===== src/rtl/div_pkg.sv =====
// Shared types and width helpers for the sequential restoring divider.
package div_pkg;

  typedef enum logic [1:0] {
    S_IDLE,
    S_RUN,
    S_DONE
  } div_state_t;

  localparam int DIV_DEFAULT_WIDTH = 8;

  // Counter must hold 0..WIDTH so the iteration index never wraps.
  function automatic int cnt_width(input int width);
    return $clog2(width + 1);
  endfunction

endpackage


===== src/rtl/div_datapath.sv =====
// Shift-subtract datapath: partial remainder, quotient shift register,
// latched divisor and iteration counter.
module div_datapath
  import div_pkg::*;
#(
  parameter int WIDTH = DIV_DEFAULT_WIDTH
) (
  input  logic             clk,
  input  logic             reset,
  input  logic             load,
  input  logic             step,
  input  logic [WIDTH-1:0] dividend,
  input  logic [WIDTH-1:0] divisor,
  output logic [WIDTH-1:0] step_quo,
  output logic [WIDTH-1:0] step_rem,
  output logic             count_done
);

  localparam int CNT_W = cnt_width(WIDTH);

  logic [WIDTH-1:0] rem_q, rem_d;
  logic [WIDTH-1:0] quo_q, quo_d;
  logic [WIDTH-1:0] dvs_q, dvs_d;
  logic [CNT_W-1:0] cnt_q, cnt_d;
  logic [WIDTH:0]   trial;

  // Trial value is one bit wider than the operands so the compare never overflows.
  always_comb begin
    trial    = {rem_q, quo_q[WIDTH-1]};
    step_quo = {quo_q[WIDTH-2:0], 1'b0};
    step_rem = trial[WIDTH-1:0];
    if (trial >= {1'b0, dvs_q}) begin
      step_rem    = WIDTH'(trial - {1'b0, dvs_q});
      step_quo[0] = 1'b1;
    end
    count_done = (cnt_q == CNT_W'(WIDTH - 1));
  end

  always_comb begin
    rem_d = rem_q;
    quo_d = quo_q;
    dvs_d = dvs_q;
    cnt_d = cnt_q;
    if (load) begin
      rem_d = '0;
      quo_d = dividend;
      dvs_d = divisor;
      cnt_d = '0;
    end else if (step) begin
      rem_d = step_rem;
      quo_d = step_quo;
      cnt_d = cnt_q + CNT_W'(1);
    end
  end

  always_ff @(posedge clk) begin
    if (reset) begin
      rem_q <= '0;
      quo_q <= '0;
      dvs_q <= '0;
      cnt_q <= '0;
    end else begin
      rem_q <= rem_d;
      quo_q <= quo_d;
      dvs_q <= dvs_d;
      cnt_q <= cnt_d;
    end
  end

endmodule


===== src/rtl/seq_divider.sv =====
// Sequential unsigned divider: queue handshake FSM plus result registers.
//   S_IDLE | waiting for start; can pop operands
//   S_RUN  | one quotient bit per cycle, start ignored
//   S_DONE | result cycle; can relaunch back-to-back
module seq_divider
  import div_pkg::*;
#(
  parameter int WIDTH = DIV_DEFAULT_WIDTH
) (
  input  logic             clk,
  input  logic             reset,
  input  logic             start,
  input  logic             empty,
  input  logic [WIDTH-1:0] dividend,
  input  logic [WIDTH-1:0] divisor,
  output logic             load_words,
  output logic             ready,
  output logic             flush,
  output logic [WIDTH-1:0] quotient,
  output logic [WIDTH-1:0] remainder,
  output logic             result_valid,
  output logic             div_by_zero
);

  div_state_t       state_q, state_d;
  logic [WIDTH-1:0] quo_q, quo_d;
  logic [WIDTH-1:0] rem_q, rem_d;
  logic             valid_q, valid_d;
  logic             dbz_q, dbz_d;
  logic             dp_load, dp_step, count_done;
  logic [WIDTH-1:0] step_quo, step_rem;

  div_datapath #(.WIDTH(WIDTH)) u_datapath (
    .clk        (clk),
    .reset      (reset),
    .load       (dp_load),
    .step       (dp_step),
    .dividend   (dividend),
    .divisor    (divisor),
    .step_quo   (step_quo),
    .step_rem   (step_rem),
    .count_done (count_done)
  );

  always_comb begin
    state_d    = state_q;
    quo_d      = quo_q;
    rem_d      = rem_q;
    valid_d    = 1'b0;
    dbz_d      = dbz_q;
    ready      = 1'b0;
    load_words = 1'b0;
    flush      = 1'b0;
    dp_load    = 1'b0;
    dp_step    = 1'b0;
    unique case (state_q)
      S_IDLE, S_DONE: begin
        ready      = 1'b1;
        load_words = start & ~empty;
        flush      = start & empty;
        dp_load    = start & ~empty;
        if (start && !empty) begin
          dbz_d = 1'b0;
          // Zero divisor skips iteration and reports a saturated quotient.
          if (divisor == '0) begin
            state_d = S_DONE;
            quo_d   = '1;
            rem_d   = dividend;
            dbz_d   = 1'b1;
            valid_d = 1'b1;
          end else begin
            state_d = S_RUN;
          end
        end else if (start) begin
          state_d = S_DONE;
        end else begin
          state_d = S_IDLE;
        end
      end
      S_RUN: begin
        dp_step = 1'b1;
        if (count_done) begin
          state_d = S_DONE;
          quo_d   = step_quo;
          rem_d   = step_rem;
          valid_d = 1'b1;
        end
      end
      default: state_d = S_IDLE;
    endcase
  end

  always_ff @(posedge clk) begin
    if (reset) begin
      state_q <= S_IDLE;
      quo_q   <= '0;
      rem_q   <= '0;
      valid_q <= 1'b0;
      dbz_q   <= 1'b0;
    end else begin
      state_q <= state_d;
      quo_q   <= quo_d;
      rem_q   <= rem_d;
      valid_q <= valid_d;
      dbz_q   <= dbz_d;
    end
  end

  assign quotient     = quo_q;
  assign remainder    = rem_q;
  assign result_valid = valid_q;
  assign div_by_zero  = dbz_q;

endmodule


===== config.mk =====
export PLATFORM = asap7
export DESIGN_NAME = seq_divider
export DESIGN_NICKNAME = d
export VERILOG_FILES = /design/src/rtl/div_pkg.sv /design/src/rtl/div_datapath.sv /design/src/rtl/seq_divider.sv
export SDC_FILE = /design/constraint.sdc
export NUM_CORES = 1
export LEC_CHECK = 0
export ABC_AREA = 1
export BUFFER_PORTS_ARGS = -buffer_cell BUFx2_ASAP7_75t_R
export CAP_MARGIN = 20
export CORE_MARGIN = 1
export CORE_UTILIZATION = 23
export CORNER = BC
export CTS_BUF_LIST = BUFx16f_ASAP7_75t_R
export DETAILED_ROUTE_END_ITERATION = 10
export GPL_TIMING_DRIVEN = 0
export SLEW_MARGIN = 25
export SYNTH_ARGS = -nofsm -noshare
export SYNTH_HDL_FRONTEND = slang
export SYNTH_HIERARCHICAL = 1
export SYNTH_MINIMUM_KEEP_SIZE = 0
export SYNTH_SLANG_ARGS = --single-unit

===== constraint.sdc =====
# times in ps, capacitances in fF
create_clock -name clk -period 530 [get_ports clk]
set_input_delay 106 -clock clk [delete_from_list [all_inputs] [get_ports clk]]
set_output_delay 106 -clock clk [all_outputs]
set_load 5 [all_outputs]

# Yosys cells after proc, flatten, opt, wreduce, memory -nomap -nowiden
# Cells that the tools add are included.
# totals
input_bits,20
reg_bits,48
elab_cells,56
output_inout_bits,21
# classes
n_addsub,2
n_lt_le_gt_ge,1
mux,25
bitwise_logic,3
eq_ne,6
n_reduce_logical,10
# op_table
op,n
two-way mux 8 bit,9
case mux 8 bit (2 select lines),2
>= comparator 9 x 8 -> 1 bit,1
zero test 8 bit,1
two-way mux 1 bit,8
two-way mux 2 bit,4
subtractor 8 bit,1
"!= test 2 bit, second input constant",3
"adder 4 x 1 -> 4 bit, second input constant",1
"equality test 4 x 3 -> 1 bit, second input constant",1
case mux 2 bit (2 select lines),1
AND reduction 4 bit,1
nonzero test 2 bit,2
OR reduction 2 bit,2
AND 1 bit,2
"equality test 2 x 1 -> 1 bit, second input constant",1
"equality test 2 bit, second input constant",1
zero test 2 bit,1
case mux 1 bit (2 select lines),1
AND reduction 2 bit,1
logical AND 1 bit,1
zero test 1 bit,1
inverter 1 bit,1

# Depth between registers and ports, before layout
# logic_depth
word_depth,4
mapped_depth,15

# Cells and area by module
# Netlist, hierarchy kept.
# by_module_without_submodules
mod,cells_each,n_inst,area_each_um2
div_datapath,246,1,28.956
seq_divider,138,1,16.825

# Worst setup path before layout
# Ideal clock, no wire load.
# synth_timing
path_type,reg2reg
start,register u_datapath.rem_q[5]
end,"register rem_q[0], in the netlist remainder[0]"
path_stages_with_launch,15
synth_period_minus_slack_ps,256.5
arrival_ps,241.1
path_slack_ps,273.5
path_cell_list,DFFHQNx1 INVx2 NAND2x1 NAND2x2 OR4x1 INVx2 AOI21x1 BUFx12f NAND2x2 OAI21x1 INVx2 AND3x1 AO21x1 OAI21x1 NOR2x2
# synth_between
elab_chain_cells,4
# synth_lines
item,line,source
"start, declared",div_datapath.sv:21,"logic [WIDTH-1:0] rem_q, rem_d;"
"start signal, assigned",div_datapath.sv:63,rem_q <= rem_d;
>= comparator 9 x 8 -> 1 bit,div_datapath.sv:32,"if (trial >= {1'b0, dvs_q}) begin"
two-way mux 8 bit,div_datapath.sv:32,
net step_rem[0],seq_divider.sv:31,"logic [WIDTH-1:0] step_quo, step_rem;"
two-way mux 8 bit,seq_divider.sv:82,if (count_done) begin
case mux 8 bit (2 select lines),seq_divider.sv:56,unique case (state_q)
"end signal, assigned",seq_divider.sv:103,rem_q <= rem_d;
"end, declared",seq_divider.sv:27,"logic [WIDTH-1:0] rem_q, rem_d;"
# The timed path passes the listed nets, and every way through them passes these cells. The select of a mux whose other input is x is not followed.
# A chain may end at the register's enable or synchronous reset.

# Worst setup path after layout
# layout_timing
start,input start
end,output load_words
# layout_between
elab_chain_cells,2
# layout_lines
item,line,source
"start, declared",seq_divider.sv:12,"input logic start,"
AND 1 bit,seq_divider.sv:59,load_words = start & ~empty;
two-way mux 1 bit,seq_divider.sv:56,
"end, declared",seq_divider.sv:16,"output logic load_words,"
# Every way passes these cells.

==> Implementation_results.wiki <==
{| class="wikitable"
! Metric !! Value
|-
| Share of the synthesized area in the top cell type || 30.6%
|-
| Layout-stage area growth over the synthesis result || 16.8%
|-
| Arrival time at the worst endpoint || ~170 ps
|-
| Die Footprint || about 260 um2
|-
| Deepest clock path buffer count || 2
|-
| Number of top-level pins || 41
|-
| Commonest cells in the netlist || INVx1 (70), DFFHQNx1 (48), AOI21x1 (31), OAI21x1 (30), NOR2x1 (27)
|-
| Number of distinct standard cells referenced by the synthesized netlist || 33
|-
| Status || completed
|-
| Total Negative Setup Slacks || 0 ps
|-
| Latest clock arrival within the worst-skew pair || 33 ps
|-
| Leakage power summed over all cells || ~33 nW
|-
| Clock buffers created by TritonCTS || 5
|-
| Standard-cell rows || roughly 50
|-
| Sequential-to-total area share from yosys stat || between 30 and 40%
|-
| Post-detailed-route DRC marker count || 0
|-
| Pins Over Slew Limit || 0
|-
| Number of gates resized after cts || 0
|-
| Top-count cell post-synth || INVx1
|-
| Synthesized instance count || 384
|-
| Number of antenna-violating nets in the routed design || 0
|-
| Main flop type after synthesis || DFFHQNx1
|-
| Synth async-reset ratio || 0%
|-
| Area of the multi-input gates || roughly 26 um2
|-
| Post-route minimum period || 275 ps
|-
| Die width || 16.1 um
|-
| Worst hold stages || 1
|-
| Global-route usage over all layers || between 4 and 5%
|-
| Peak VDD IR || approximately 2.6 mV
|-
| Ys Warns || 33
|-
| Total via count in the routed design || 3,001
|-
| Post-synthesis sequential element count || 48
|-
| Setup bufs post-CTS || 0
|-
| Number of endpoints failing setup at the final stage || 0
|-
| Finished Cell Area || between 50 and 60 um2
|-
| Worst reg2reg endpoint || remainder[1]$_SDFFE_PP0P_
|-
| Actual slew at the worst max-slew pin || about 63 ps
|-
| Data required time of the critical path || around 420 ps
|-
| Power density over cell area || 8710 mW/mm2
|-
| Part of the cycle the worst path needs || about 52%
|-
| Count of inserted antenna diode cells || 0
|-
| Largest cells by area after synthesis || DFFHQNx1 (31%), AOI21x1 (7.9%), OAI21x1 (7.6%)
|-
| Register-to-register setup slack || ~260 ps
|-
| Wire length reported by the detailed router || around 830 um
|-
| Fmax || roughly 3.6 GHz
|-
| Cell taking the most area after synthesis || DFFHQNx1
|-
| Standard cell core area || 193 um2
|-
| Area of the mapped netlist || approximately 46 um2
|-
| First drt pass iteration count || 2
|-
| FF-to-FF Start || u_datapath/rem_q[4]$_SDFFE_PP0P_
|-
| Number of maximum-capacitance constraint violations || 0
|-
| Detailed placement HPWL || between 700 and 800 um
|-
| Grt ovf || 0
|-
| Largest fanout of any net on the critical path || 6
|-
| Hold EP || u_datapath/quo_q[1]$_SDFFE_PP0P_
|-
| Net total in the final layout || 451
|-
| Startpoint of the worst hold path || u_datapath/quo_q[0]$_SDFFE_PP0P_
|-
| Path class of the lowest-slack min-delay path || reg2reg
|-
| Number of clock sinks || 48
|-
| Rel. slew slack || ~80%
|-
| Unrepaired setup endpoints after global routing || no
|-
| Syn_nets || a little over 400
|-
| Number of global-route vias before repair || around 2,900
|-
| Clock tree skew after final layout || around 2.8 ps
|-
| Seq. cell area || approximately 14 um2
|-
| Worst Setup End Kind || output port
|-
| Count of cells along the worst register-to-register path || 13
|-
| Filler Cell Count || 863
|-
| Final Hold Vio Count || 0
|-
| DR WL/cell || 1.55 um
|-
| Clk Tree Root Cell || BUFx16f
|-
| Critical path type || in2out
|-
| Count of hold buffers inserted by post-cts repair || 0
|-
| DRT iter0 DRCs || 40
|-
| Post-route worst hold slack || about 35 ps
|-
| Via density per instance || approximately 5.6
|-
| TritonCTS clock tree || done
|-
| Element type at the critical path start || primary input
|-
| Maximum number of pins on one net before global-route repair || 17
|-
| Overall power consumption || ~470 uW
|-
| Mapped Avg Cell Area || approximately 0.12 um2
|-
| H-tree depth || 2
|-
| RePlAce Congestion || roughly 0.53
|-
| Clock slew seen by the registers of the worst setup and hold paths || 10 ps
|-
| Cell Area, Placed || just over 50 um2
|-
| Initial standard-cell utilization of the core || about a quarter
|-
| Share of layout cells above drive strength 1 || a little over a third
|-
| Wire length of the first global-routing pass || 1.38 mm
|-
| Number of input and output port buffers inserted || 39
|-
| Floorplan die height || roughly 16 um
|}
-- stage by stage --
stage / utilization, % / worst slack, ps / cells
detailed placement: 26.7 / 255 / 525
global route: 27.7 / 250 / 533
finish: 27.7 / 255 / 533
floorplan: - / 274 / 384
CTS: 27.7 / 255 / 533
global placement: 26.7 / 256 / 525
-- cell type report --
type / instances / area share (%)
Multi-Input combinational cell: 235 / 48.8
Sequential cell: 48 / 26.2
Inverter: 79 / 6.76
Tap cell: 102 / 5.56
Timing Repair Buffer: 39 / 5.32
Buffer: 22 / 3.84
Clock buffer: 5 / 3.00
Clock inverter: 3 / 0.518
-- power by group --
| group | leakage (nW) | internal (mW) | switching [mW] | total (mW) |
|---|---|---|---|---|
| clock | 1.84 | 0.0899 | 0.0598 | 0.150 |
| combinational | 23.3 | 0.0666 | 0.0945 | 0.161 |
| sequential | 7.85 | 0.147 | 0.00818 | 0.155 |
-- worst max-delay path by stage --
stage,startpoint,cells after the start,to,slack [ps]
CTS,start,4,load_words,255
global placement,start,4,load_words,256
finish,start,4,load_words,255
floorplan,u_datapath/rem_q[5]$_SDFFE_PP0P_,14,remainder[0]$_SDFFE_PP0P_,274
global route,u_datapath/rem_q[5]$_SDFFE_PP0P_,14,remainder[2]$_SDFFE_PP0P_,250
detailed placement,start,4,load_words,255
-- critical path: stages --
cell	delay, ps
BUFx2	14
NAND2x2	9
NOR2x2	15
BUFx2	23
-- sequential cells by signal, summed over array words and instances, names as in the netlist --
name,cells
state_q,2
remainder,8
div_by_zero,1
u_datapath/cnt_q,4
quotient,8
result_valid,1
u_datapath/quo_q,8
u_datapath/dvs_q,8
u_datapath/rem_q,8
-- cell usage in the layout, fill, tap and decap left out, types with 2 or more instances in the layout --
master    netlist  final
NOR2x1         27     27
DFFHQNx1       48     48
XNOR2x2         5      5
NAND3x1         2      2
BUFx3           3      3
AO21x1         23     23
NAND2x1        21     21
AND2x2         12     12
NAND2x2         7      7
BUFx2          15     54
AOI21x1        31     31
AND2x4          3      3
XOR2x2          8      8
INVx2           8      8
INVx5           0      2
AO221x1         7      7
NOR2x2         14     14
BUFx16f         0      5
BUFx6f          3      3
INVx1          70     70
AND3x1         12     12
OA21x2         20     20
OAI21x1        30     30
OR2x2           4      4
-- logic make-up (layout without fill, tap and decap cells) --
| kind of cell | Yosys count | after routing | share of synthesized area (%) |
|---|---|---|---|
| buffers and inverters | 101 | 148 | 12.4 |
| and+or+nand+nor | 105 | 105 | 23.8 |
| adders and majority gates | 1 | 1 | 0.446 |
| AOI/OAI and AO/OA | 115 | 115 | 27.9 |
| DFF | 48 | 48 | 30.6 |
| xor gates and xnor gates | 14 | 14 | 4.94 |
-- routing by layer --
layer  wire [um]  track usage [%]
M7             0                0
M6             0                0
M5            27             1.17
M4            57             1.41
M3           349             6.82
M2           393             10.3
Note: power is estimated with default switching activity, not from simulation.
